$ cat config.mk
export PLATFORM = ihp-sg13g2
export DESIGN_NAME = pipeline_hazard_ctrl
export DESIGN_NICKNAME = d
export VERILOG_FILES = /design/src/rtl/pipeline_hazard_ctrl.sv
export SDC_FILE = /design/constraint.sdc
export NUM_CORES = 1
export LEC_CHECK = 0
export ABC_CLOCK_PERIOD_IN_PS = 3460
export BUFFER_PORTS_ARGS = -buffer_cell sg13g2_buf_4
export CORE_MARGIN = 24
export CORE_UTILIZATION = 33
export CTS_CLUSTER_SIZE = 6
export DETAILED_ROUTE_END_ITERATION = 7
export GPL_TIMING_DRIVEN = 0
export SLEW_MARGIN = 10
export SYNTH_ARGS = -nofsm -noshare
export SYNTH_HDL_FRONTEND = slang
export SYNTH_SLANG_ARGS = --single-unit
$ cat constraint.sdc
create_clock -name clk -period 3.46 [get_ports clk]
set_input_delay 0.692 -clock clk [delete_from_list [all_inputs] [get_ports clk]]
set_output_delay 0.692 -clock clk [all_outputs]
set_load 0.05 [all_outputs]
$ cat src/rtl/pipeline_hazard_ctrl.sv
// Stall/flush controller for the 5-stage pipeline: RAW hazard detection, data-memory wait
// sequencing and a saturating count of stalled cycles.
module pipeline_hazard_ctrl #(
    parameter int MEM_WAIT = 6,
    parameter int REG_AW   = 5,
    parameter int CNT_W    = 16
) (
    input  logic              clk,
    input  logic              rst,
    input  logic [REG_AW-1:0] id_src1,
    input  logic [REG_AW-1:0] id_src2,
    input  logic              id_two_src,
    input  logic [REG_AW-1:0] exe_dest,
    input  logic              exe_wb_en,
    input  logic              exe_mem_read,
    input  logic [REG_AW-1:0] mem_dest,
    input  logic              mem_wb_en,
    input  logic              fwd_en,
    input  logic              branch_taken,
    input  logic              mem_req,
    output logic              if_stall,
    output logic              id_bubble,
    output logic              if_flush,
    output logic              mem_freeze,
    output logic              mem_ready,
    output logic [CNT_W-1:0]  stall_cycles
);

    localparam int WAIT_W = (MEM_WAIT > 2) ? $clog2(MEM_WAIT - 1) : 1;

    typedef enum logic [1:0] {IDLE, ACCESS, DONE} mem_state_t;

    mem_state_t        state;
    logic [WAIT_W-1:0] wait_cnt;
    logic              exe_hz;
    logic              mem_hz;
    logic              hazard;
    logic              freeze_raw;

    // Register 0 is hard-wired zero, so it never creates a dependency.
    function automatic logic reg_match(input logic [REG_AW-1:0] a, input logic [REG_AW-1:0] b);
        return (a == b) && (a != '0);
    endfunction

    always_comb begin
        exe_hz = exe_wb_en & (reg_match(id_src1, exe_dest) |
                              (id_two_src & reg_match(id_src2, exe_dest)));
        mem_hz = mem_wb_en & (reg_match(id_src1, mem_dest) |
                              (id_two_src & reg_match(id_src2, mem_dest)));
        if (branch_taken)
            hazard = 1'b0;
        else if (fwd_en)
            hazard = exe_hz & exe_mem_read;
        else
            hazard = exe_hz | mem_hz;
    end

    assign freeze_raw = ((state == IDLE) && mem_req) || (state == ACCESS);

    // A frozen pipeline holds everything, so it must neither absorb a bubble nor flush.
    assign mem_freeze = ~rst & freeze_raw;
    assign if_stall   = ~rst & (hazard | freeze_raw);
    assign id_bubble  = ~rst & hazard & ~freeze_raw;
    assign if_flush   = ~rst & branch_taken & ~freeze_raw;

    always_ff @(posedge clk) begin
        if (rst) begin
            state     <= IDLE;
            wait_cnt  <= '0;
            mem_ready <= 1'b0;
        end else begin
            mem_ready <= 1'b0;
            case (state)
                IDLE: begin
                    if (mem_req) begin
                        state    <= ACCESS;
                        wait_cnt <= WAIT_W'(MEM_WAIT - 2);
                    end
                end
                ACCESS: begin
                    if (wait_cnt == '0) begin
                        state     <= DONE;
                        mem_ready <= 1'b1;
                    end else begin
                        wait_cnt <= wait_cnt - 1'b1;
                    end
                end
                DONE:    state <= IDLE;
                default: state <= IDLE;
            endcase
        end
    end

    always_ff @(posedge clk) begin
        if (rst)
            stall_cycles <= '0;
        else if (if_stall && (stall_cycles != '1))
            stall_cycles <= stall_cycles + 1'b1;
    end

endmodule

### Word level (Yosys, flattened, before mapping)

Cells that the tools add are included.

| word-level totals | value |
|---|---|
| register bits | 22 |
| bits of input ports | 29 |
| output and inout port bits | 21 |
| logic and storage cells | 57 |

| cells by class | value |
|---|---|
| add/subtract/negate cells | 2 |
| eq/ne operators | 9 |
| muxes and demuxes | 9 |
| bitwise gates (word level) | 18 |
| reduce and logical (&&, ||, !) cells | 15 |

Operators with widths:

| operator | count |
|---|---|
| $eq 5x5->1 | 4 |
| $add 16x1->16 const B | 1 |
| $ne 16x16->1 const B | 1 |
| $and 1x1->1 | 11 |
| $reduce_bool 5->1 | 2 |
| $logic_and 1x1->1 | 6 |
| $mux 3 | 2 |
| $pmux 3 s2 | 1 |
| $mux 2 | 2 |
| $ne 2x2->1 const B | 2 |
| $or 1x1->1 | 4 |
| $pmux 2 s2 | 1 |
| $logic_not 3->1 | 1 |
| $mux 1 | 3 |
| $not 1->1 | 3 |
| $reduce_and 3->1 | 1 |
| $sub 3x1->3 const B | 1 |
| $eq 2x1->1 const B | 1 |
| $logic_not 2->1 | 1 |
| $ne 2x1->1 const B | 1 |
| $reduce_and 2->1 | 1 |
| $reduce_bool 2->1 | 1 |
| $reduce_or 2->1 | 1 |
| $logic_or 1x1->1 | 1 |

### Logic depth before layout (Yosys ltp)

Gate-level depths: netlist of the first run.

| logic depth | value |
|---|---|
| word-level depth | 11 |
| gate-level depth with buffers | 9 |
| gate-level depth less buffers | 8 |

### Worst setup path after synthesis of the first run

OpenSTA, ideal clock, no wires.

| timing path | value |
|---|---|
| kind | in2out |
| start point | input port mem_req |
| end point | output port if_stall |
| arrival time | 1.544 ns |
| data required time | 2.768 ns |
| slack | 1.224 ns |
| cell stages on the path | 6 |
| buffers on the path | 1 |
| path through | o21ai_1 -> nor2_1 -> nor3_1 -> and2_1 -> buf_8 -> inv_4 |

| on the way | value |
|---|---|
| cells in the longest elaborated chain, start to end | 4 |

RTL lines:

| what | RTL line | RTL |
|---|---|---|
| start, declared | 20 | `input logic mem_req,` |
| $logic_and 1x1->1 | 58 | `assign freeze_raw = ((state == IDLE) && mem_req) \|\| (state == ACCESS);` |
| $logic_or 1x1->1 | 58 |  |
| $or 1x1->1 | 62 | `assign if_stall = ~rst & (hazard \| freeze_raw);` |
| $and 1x1->1 | 62 |  |
| end, declared | 21 | `output logic if_stall,` |

Every way passes these cells.

### Final worst setup path of the first run

| timing path | value |
|---|---|
| start point | input port id_src1[2] |
| end point | output port if_stall |

| on the way | value |
|---|---|
| cells in the longest elaborated chain, start to end | 9 |
| elaborated cells between the ends (all ways) | 15 |
| those cells by class | eq/ne (2); mux (2); bitwise (8); reduce/logical (3) |

RTL lines:

| what | RTL line | RTL |
|---|---|---|
| start, declared | 10 | `input logic [REG_AW-1:0] id_src1,` |
| $eq 5x5->1 / $reduce_bool 5->1 (equally long branches) | 42 | `return (a == b) && (a != '0);` |
| $logic_and 1x1->1 | 42 |  |
| $or 1x1->1 (on tied branches) | 46, 48 |  |
| $and 1x1->1 (on tied branches) | 46, 48 |  |
| $or 1x1->1 / $and 1x1->1 (equally long branches) | 55, 53 |  |
| $mux 1 (*) | 52 | `else if (fwd_en)` |
| $mux 1 (*) | 50 | `if (branch_taken)` |
| $or 1x1->1 (*) | 62 |  |
| $and 1x1->1 (*) | 62 |  |

Mark *: on every way between the ends. The rest lies on a longest branch, timed or not.

==> run_results.csv, run 1 <==
group,metric,value,unit
final_layout,fin_nets,291,
final_layout,drive_above_1_share,0.263,
sta,final.setup_skew,0.00415,ns
drt,drc,0,
die,nWellTaps,0,
synthesis,synth-seq-cells,22,
power_and_ir_drop,ir_drop,920,uV
place,place.detailed.hpwl,5.29,mm
die,die_area,19800,um2
setup_path,path_common_cell,"buf_4",
grt,grt_pass1_vias,1566,
drt,wl_per_cell,24.8,um
setup_path,critical-path-max-stage-delay,0.20,ns
sta,hold_viol_final,0,
setup_path,critPathKind,"primary input to primary output",
final_layout,final_cells,262,
cts,clk_latency,0.19,ns
grt,grt_start_max_net_pins,9,
synthesis,synth_top_area_cell,"dfrbpq_1",
sta,setup_ws,0.902,ns
place,pre_cts_slack,0.895,ns
drt,ant_nets,0,
sta,max_freq,391,MHz
setup_path,arrival,1.87,ns
status,status,"finished, final reports clean",
sta,worst_slew_pin_slew,0.254,ns
worst_hold_path,holdCritPathClass,"flop to flop",
place,placed_area,3730,um2
sta,finalSetupTns,0,ns
die,ioPinCount,50,
drt,vias_per_cell,5.45,
final_layout,fin_area,3810,um2
power_and_ir_drop,fin_total_pwr,0.567,mW
cts,h-tree-depth,2,
synthesis,syn_area_per_cell,15.7,um2
synthesis,ys_types,37,
drt,wirelength,6.51,mm
setup_path,critPathLaunchType,"primary input",
place,dp_cells,255,
cts,ctsResizeCount,0,
cts,cts_hold_buf,0,
die,coreArea,8010,um2
sta,drv_fanout,0,
synthesis,synthCells,180,
cts,cts_root_buf,"buf_4",
die,fp.dieW,141,um
final_layout,diodes,0,
drt,drt_iter0_drc,83,
die,num_rows,23,
setup_path,cp_slowest_cell,"buf_1",
sta,slew_headroom,0.899,
cts,cts_tree,"done",
cts,clk_pin_slew_worst_paths,0.04,ns
synthesis,synth.area.top_cells,"dfrbpq_1, xor2_1, xnor2_1",
synthesis,yosysSeqAreaShare,0.381,
setup_path,crit_buf_inv,5,
setup_path,crit_family,"simple AND/OR/NAND/NOR gates",
sta,fin_hold_ws,0.315,ns
cts,clock-sinks,22,
grt,grt_usage,0.0468,
synthesis,ys.flop_type,"dfrbpq_1",
sta,setup_viol,0,
power_and_ir_drop,pwr_density_cell,149,nW/um2
grt,grt_pass1_wl,10.1,mm
synthesis,yosysTopAreaCellShare,0.381,
die,start_util,0.353,
grt,grt.overflow.total,0,
sta,slew_violations,0,
setup_path,worstSetupEndpointType,"primary output",
sta,rsz0062_at_grt,"false",
sta,min_period,2.56,ns
setup_path,crit_chain,"buf_4 > nor4_1 > nand2b_1 > and4_1 > nor3_1 > and2_1 > buf_8 > buf_1 > inv_4 > buf_4",
drt,first_pass_iters,4,
cts,cts_inserted_buffers,5,
cts,postCtsSetupRepairBufs,0,
cts,clockBufferDepth,2,
flow_run,max_cap_viol_count,0,
synthesis,ys_warn_count,1,
sta,fin_crit_sh,0.739,
die,chipHeight,141,um
final_layout,fin_util,0.476,
drt,num_vias,1429,
place,gp_congestion,0.552,
place,port_buffers,49,
power_and_ir_drop,leakage,281,nW
setup_path,critical_path.max_fanout,8,
final_layout,area_delta_synth_final,34.8,%
grt,grt_antenna_before_repair,0,
setup_path,cp.required,2.77,ns
synthesis,syn-cell-area,2830,um2
final_layout,fillers,500,
-- sequential cells by signal, indices dropped and copies added (netlist names) --
register	flops
state	2
mem_ready	1
wait_cnt	3
stall_cycles	16
-- cells by family (layout without fill, tap and decap cells) --
| group | after synthesis | after routing | share of synthesized area |
|---|---|---|---|
| AO/OA/AOI/OAI | 26 | 26 | 0.0949 |
| multiplexers | 6 | 6 | 0.0385 |
| flip-flops | 22 | 22 | 0.381 |
| buffers and inverters | 17 | 78 | 0.0513 |
| other | 1 | 22 | 0.00257 |
| AND/OR/NAND/NOR | 87 | 87 | 0.324 |
| XOR/XNOR | 21 | 21 | 0.108 |
-- final timing paths --
| kind | slack [ns] | cells past startpoint | to | start |
|---|---|---|---|---|
| hold reg to reg | 0.31 | 2 | stall_cycles[12] | stall_cycles[12] |
| setup / recovery | 0.90 | 10 | if_stall | id_src1[2] |
| setup reg to reg | 2.06 | 9 | stall_cycles[13] | state[0] |
| hold / removal | 0.31 | 2 | stall_cycles[12] | stall_cycles[12] |
-- routing by layer --
layer   up-vias  wire (um)  GRT usage
Metal1      807          -          -
Metal2      608       3350      0.110
Metal3       14       3090     0.0799
Metal4        0         70   0.000704
Metal5        -          0          0
-- placed cells by master (no fill, tap or decap), types with 3 or more instances in the layout --
cell type / n
buf_4: 54
dfrbpq_1: 22
tiehi: 22
nor2_1: 13
inv_1: 11
xor2_1: 11
nand4_1: 11
xnor2_1: 10
a21oi_1: 10
nor3_1: 8
and4_1: 8
buf_1: 8
o21ai_1: 7
nor2b_1: 7
mux2_1: 6
nand2_1: 6
nand3_1: 5
nor3_2: 4
nor4_1: 4
and2_1: 4
nand2b_1: 3
and3_1: 3
a21o_1: 3
or3_1: 3
a22oi_1: 3
-- synth_stat cells, types with 5 or more instances --
cell type	count
dfrbpq_1	22
nor2_1	13
nand4_1	11
xor2_1	11
a21oi_1	10
xnor2_1	10
inv_1	9
and4_1	8
nor3_1	8
nor2b_1	7
o21ai_1	7
mux2_1	6
nand2_1	6
nand3_1	5
-- power breakdown --
part           internal, mW  total [mW]  switching [mW]
combinational        0.0462      0.0967          0.0504
sequential            0.353       0.358         0.00552
clock                0.0550       0.113          0.0573
-- worst register-to-register path: stages, from the launching register on --
cell,delay (ns)
dfrbpq_1,0.19
o21ai_1,0.23
nor2_1,0.10
nor3_1,0.12
and2_1,0.13
buf_8,0.07
buf_1,0.20
inv_4,0.06
and4_1,0.09
nor3_1,0.07
-- final cells by class --
| class | instances | area [um2] | share of cell area |
|---|---|---|---|
| Buffer | 6 | 78.0 | 0.0205 |
| Tie cell | 22 | 160 | 0.0419 |
| Inverter | 11 | 67.1 | 0.0176 |
| Sequential cell | 22 | 1080 | 0.283 |
| Clock buffer | 5 | 72.6 | 0.0190 |
| Timing Repair Buffer | 54 | 748 | 0.196 |
| Clock inverter | 2 | 10.9 | 0.00286 |
| Multi-Input combinational cell | 140 | 1600 | 0.419 |
No activity file was read; power rests on OpenSTA's default activity.
==> inputs of run 2 (changes only) <==
--- a/config.mk
+++ b/config.mk
@@ -5,7 +5,7 @@
 export SDC_FILE = /design/constraint.sdc
 export NUM_CORES = 1
 export LEC_CHECK = 0
-export ABC_CLOCK_PERIOD_IN_PS = 3460
+export ABC_CLOCK_PERIOD_IN_PS = 2100
 export BUFFER_PORTS_ARGS = -buffer_cell sg13g2_buf_4
 export CORE_MARGIN = 24
 export CORE_UTILIZATION = 33
==> constraint.sdc (replaced) <==
create_clock -name clk -period 2.1 [get_ports clk]
set_input_delay 0.42 -clock clk [delete_from_list [all_inputs] [get_ports clk]]
set_output_delay 0.42 -clock clk [all_outputs]
set_load 0.05 [all_outputs]
==> run_results.csv, run 2 (same netlist as run 1, synthesis figures left out) <==
group,metric,value,unit
status,status,"finished, final reports clean",
grt,grt_pass1_wl,10.1,mm
cts,cts_inserted_buffers,5,
sta,worst_slew_pin_slew,0.254,ns
setup_path,cp_slowest_cell,"and4_1",
sta,final.setup_skew,0.00414,ns
power_and_ir_drop,ir_drop,1520,uV
setup_path,worstSetupEndpointType,"primary output",
setup_path,crit_chain,"buf_4 > xor2_1 > nor3_1 > and4_1 > nor3_1 > and2_1 > buf_8 > buf_2 > inv_4 > buf_4",
final_layout,largest-register,"stall_cycles",
worst_hold_path,holdCritPathClass,"flop to flop",
die,die_area,19800,um2
cts,clock-sinks,22,
grt,grt_start_max_net_pins,9,
place,place.detailed.hpwl,5.29,mm
drt,drc,0,
final_layout,final_common_cell,"buf_4",
place,port_buffers,49,
final_layout,fin_nets,291,
grt,grt.overflow.total,0,
die,nWellTaps,0,
cts,cts_tree,"done",
grt,grt_usage,0.0468,
die,chipHeight,141,um
drt,first_pass_iters,4,
sta,min_period,1.94,ns
final_layout,fillers,499,
final_layout,diodes,0,
die,coreArea,8010,um2
grt,grt_pass1_vias,1566,
sta,finalSetupTns,0,ns
flow_run,max_cap_viol_count,0,
sta,fin_hold_ws,0.315,ns
sta,rsz0062_at_grt,"false",
final_layout,drive_above_1_share,0.267,
cts,cts_root_buf,"buf_4",
sta,slew_violations,0,
power_and_ir_drop,leakage,281,nW
final_layout,largest_reg_flops,16,
drt,num_vias,1426,
die,fp.dieW,141,um
die,num_rows,23,
sta,hold_viol_final,0,
cts,h-tree-depth,2,
power_and_ir_drop,pwr_density_cell,245,nW/um2
cts,ctsResizeCount,0,
cts,postCtsSetupRepairBufs,0,
sta,slew_headroom,0.899,
setup_path,critPathLaunchType,"primary input",
drt,wirelength,6.52,mm
cts,clockBufferDepth,2,
place,gp_congestion,0.552,
sta,setup_viol,0,
sta,fin_crit_sh,0.925,
setup_path,critical-path-max-stage-delay,0.23,ns
die,start_util,0.353,
setup_path,crit_buf_inv,5,
final_layout,area_delta_synth_final,34.8,%
sta,drv_fanout,0,
final_layout,largestRegisters,"stall_cycles (16), wait_cnt (3), state (2)",
setup_path,crit_family,"simple AND/OR/NAND/NOR gates",
setup_path,critical_path.max_fanout,8,
setup_path,arrival,1.52,ns
sta,max_freq,515,MHz
drt,drt_iter0_drc,86,
drt,wl_per_cell,24.9,um
cts,cts_hold_buf,0,
setup_path,critPathKind,"primary input to primary output",
die,ioPinCount,50,
cts,clk_latency,0.19,ns
setup_path,cp.required,1.68,ns
drt,ant_nets,0,
drt,vias_per_cell,5.44,
final_layout,final_cell_mix,"buf_4, dfrbpq_1, tiehi",
cts,clk_pin_slew_worst_paths,0.04,ns
grt,grt_antenna_before_repair,0,
## run 2: worst paths after layout
path | startpoint | to | slack, ns | depth (start not counted)
worst max register to register | stall_cycles[0] | stall_cycles[12] | 0.72 | 7
worst min-delay path | stall_cycles[12] | stall_cycles[12] | 0.31 | 2
worst min register to register | stall_cycles[12] | stall_cycles[12] | 0.31 | 2
worst max-delay path | id_src1[0] | if_stall | 0.16 | 10
## run 2: worst reg2reg max path, stage by stage (launching register included)
cell and delay [ns]:
dfrbpq_1 0.23, and4_2 0.21, and3_2 0.17, nand4_1 0.21, inv_2 0.09, and4_1 0.18, a21oi_2 0.07, nor3_2 0.08
## run 2: final cells by class
class,instances,area (um2),area share
Buffer,6,78.0,0.0205
Multi-Input combinational cell,140,1600,0.419
Clock inverter,2,10.9,0.00285
Sequential cell,22,1080,0.283
Clock buffer,5,72.6,0.0190
Tie cell,22,160,0.0419
Timing Repair Buffer,54,749,0.196
Inverter,11,67.1,0.0176
## run 2: through the flow
| step | area [um2] | std cells | worst slack, ns | total power, mW | util |
|---|---|---|---|---|---|
| global route | 3810 | 262 | 0.0526 | 0.973 | 0.476 |
| CTS | 3810 | 262 | 0.0772 | 0.944 | 0.476 |
| detailed placement | 3730 | 255 | 0.0790 | 0.757 | 0.465 |
| global placement | 3690 | 250 | 0.288 | 0.751 | 0.461 |
| floorplan | 2980 | 201 | 0.408 | 0.685 | - |
| finish | 3810 | 262 | 0.157 | 0.935 | 0.476 |
## run 2: layer usage
layer | GRT usage | vias up | routed length [um]
Metal5 | 0 | - | 0
Metal4 | 0.000704 | 0 | 49
Metal3 | 0.0799 | 12 | 3090
Metal2 | 0.110 | 607 | 3380
Metal1 | - | 807 | -
## run 2: power by group
group | internal (mW) | total [mW] | switching [mW]
logic | 0.0765 | 0.160 | 0.0833
clock network | 0.0906 | 0.185 | 0.0944
registers | 0.581 | 0.590 | 0.00906
==> inputs of run 3 (changes only) <==
--- a/config.mk
+++ b/config.mk
@@ -5,13 +5,14 @@
 export SDC_FILE = /design/constraint.sdc
 export NUM_CORES = 1
 export LEC_CHECK = 0
-export ABC_CLOCK_PERIOD_IN_PS = 2100
+export ABC_CLOCK_PERIOD_IN_PS = 1690
 export BUFFER_PORTS_ARGS = -buffer_cell sg13g2_buf_4
 export CORE_MARGIN = 24
-export CORE_UTILIZATION = 33
+export CORE_UTILIZATION = 48
 export CTS_CLUSTER_SIZE = 6
 export DETAILED_ROUTE_END_ITERATION = 7
 export GPL_TIMING_DRIVEN = 0
+export PLACE_DENSITY = 0.77
 export SLEW_MARGIN = 10
 export SYNTH_ARGS = -nofsm -noshare
 export SYNTH_HDL_FRONTEND = slang
==> constraint.sdc (replaced) <==
create_clock -name clk -period 1.69 [get_ports clk]
set_input_delay 0.338 -clock clk [delete_from_list [all_inputs] [get_ports clk]]
set_output_delay 0.338 -clock clk [all_outputs]
set_load 0.05 [all_outputs]
==> run_results.csv, run 3 (same netlist as run 1, synthesis figures left out) <==
group,metric,value,unit
sta,slew_violations,0,
drt,drc,0,
cts,cts_tree,"done",
power_and_ir_drop,ir_drop,4990,uV
cts,cts_hold_buf,0,
sta,rsz0062_at_grt,"true",
setup_path,startpoint,"id_src1[1]",
drt,wirelength,6.88,mm
cts,clk_latency,0.19,ns
final_layout,fillers,262,
final_layout,fin_nets,301,
final_layout,largest_reg_flops,16,
cts,cts_root_buf,"buf_4",
setup_path,critPathKind,"primary input to primary output",
cts,clockBufferDepth,2,
power_and_ir_drop,comb_power_share,0.178,
power_and_ir_drop,pwr-share-seq,0.624,
setup_path,critPathLaunchType,"primary input",
sta,finalSetupTns,0,ns
cts,h-tree-depth,2,
die,ioPinCount,50,
die,num_rows,19,
power_and_ir_drop,internal_power,0.934,mW
cts,clk_pin_slew_worst_paths,0.04,ns
place,pre_cts_slack,-0.136,ns
setup_path,arrival,1.31,ns
drt,wl_metal4,271,um
cts,cts_inserted_buffers,5,
flow_run,max_cap_viol_count,0,
drt,ant_nets,0,
sta,fin_hold_ws,0.313,ns
cts,clock-sinks,22,
setup_path,r2r_slack,0.32,ns
final_layout,largestRegisters,"stall_cycles (16), wait_cnt (3), state (2)",
sta,setup_ws,0.0456,ns
setup_path,worstReg2RegStart,"stall_cycles[2]",
sta,setup_viol,0,
final_layout,drive_above_1_share,0.287,
drt,wl_metal3,2.72,mm
grt,grt_usage,0.0600,
sta,hold_viol_final,0,
drt,num_vias,1587,
sta,min_period,1.64,ns
final_layout,diodes,0,
power_and_ir_drop,pwr_density_cell,298,nW/um2
drt,vias_per_cell,5.83,
power_and_ir_drop,power_switching,0.241,mW
sta,fin_crit_sh,0.973,
die,chipHeight,125,um
place,place.detailed.hpwl,5.46,mm
setup_path,rr_endpoint,"stall_cycles[12]",
power_and_ir_drop,switching_share,0.205,
drt,top_layer,"Metal4",
die,fp.dieW,125,um
grt,grt_pass1_vias,1636,
sta,slew_headroom,0.899,
drt,wl_per_cell,25.3,um
drt,first_pass_iters,4,
setup_path,cp.required,1.35,ns
final_layout,fin_area,3940,um2
place,port_buffers,49,
sta,worst_slew_pin_slew,0.252,ns
sta,drv_fanout,0,
place,placed_area,3730,um2
final_layout,area_delta_synth_final,39.4,%
power_and_ir_drop,leakage,123,nW
drt,drt_iter0_drc,96,
drt,wl_metal2,3.88,mm
setup_path,critical_path.max_fanout,8,
worst_hold_path,holdCritPathClass,"flop to flop",
die,nWellTaps,0,
sta,max_freq,608,MHz
final_layout,largest-register,"stall_cycles",
grt,grt.overflow.total,0,
final_layout,fin_util,0.720,
place,gp_congestion,0.487,
die,die_area,15600,um2
final_layout,final_common_cell,"buf_4",
sta,final.setup_skew,0.00692,ns
setup_path,worstSetupEndpointType,"primary output",
power_and_ir_drop,pwr-share-clk,0.198,
final_layout,final_cell_mix,"buf_4, dfrbpq_1, tiehi",
setup_path,worstRegToRegCells,7,
grt,grt_pass1_wl,10.5,mm
grt,grt_start_max_net_pins,9,
die,coreArea,5480,um2
status,status,"finished, final reports clean",
setup_path,endpoint,"if_stall",
grt,grt_antenna_before_repair,0,
worst_hold_path,whs_path_depth,2,
die,start_util,0.516,
[run 3: changes by cell type in the layout (fill, tap and decap cells not counted), sizes merged]
cell | before | now
buf | 65 | 75
[run 3: how the worst min path moves through the flow]
stage / end / start
4_1_cts: stall_cycles[12] / stall_cycles[12]
6_report: stall_cycles[12] / stall_cycles[12]
3_5_place_dp: stall_cycles[12] / stall_cycles[12]
5_1_grt: stall_cycles[12] / stall_cycles[12]
3_3_place_gp: stall_cycles[12] / stall_cycles[12]
2_1_floorplan: wait_cnt[1] / state[0]
[run 3: worst max-delay path: stages]
cell,delay [ns]
buf_4,0.07
nor4_2,0.16
nand2b_1,0.14
and4_1,0.15
nor3_2,0.09
and2_2,0.13
buf_8,0.09
inv_4,0.04
buf_8,0.09
[run 3: per-stage QoR]
step	total power, mW	std cells
floorplan	0.852	201
global placement	0.932	250
detailed placement	0.939	255
CTS	1.18	275
global route	1.22	272
finish	1.17	272
[run 3: power groups by stage]
stage	clock, mW	sequential (mW)	combinational (mW)
after floorplan	0	0.749	0.103
final	0.233	0.733	0.209
after detailed placement	0	0.742	0.198
after CTS	0.240	0.732	0.203
after global routing	0.262	0.733	0.227
after global placement	0	0.741	0.190
[run 3: layer usage]
metal,up-vias,track usage
Metal5,-,0
Metal4,0,0
Metal3,51,0.0868
Metal2,709,0.162
Metal1,827,-
[run 3: final cells by class]
cell class              count  area (um2)  area share
clock inverters             2        10.9     0.00276
tie cells                  22         160      0.0405
multi-input cells         140        1630       0.414
flip-flops and latches     22        1080       0.273
inverters                  11        67.1      0.0170
clock buffers               5        72.6      0.0184
plain buffers               5        54.4      0.0138
repair buffers             65         869       0.220
[run 3: timing repair]
item                       4_1_cts  5_1_grt
cloned                           0        0
gates resized for setup          3       11
setup endpoints to repair        1        3
pin swaps                        4       10
setup buffers                   13        2
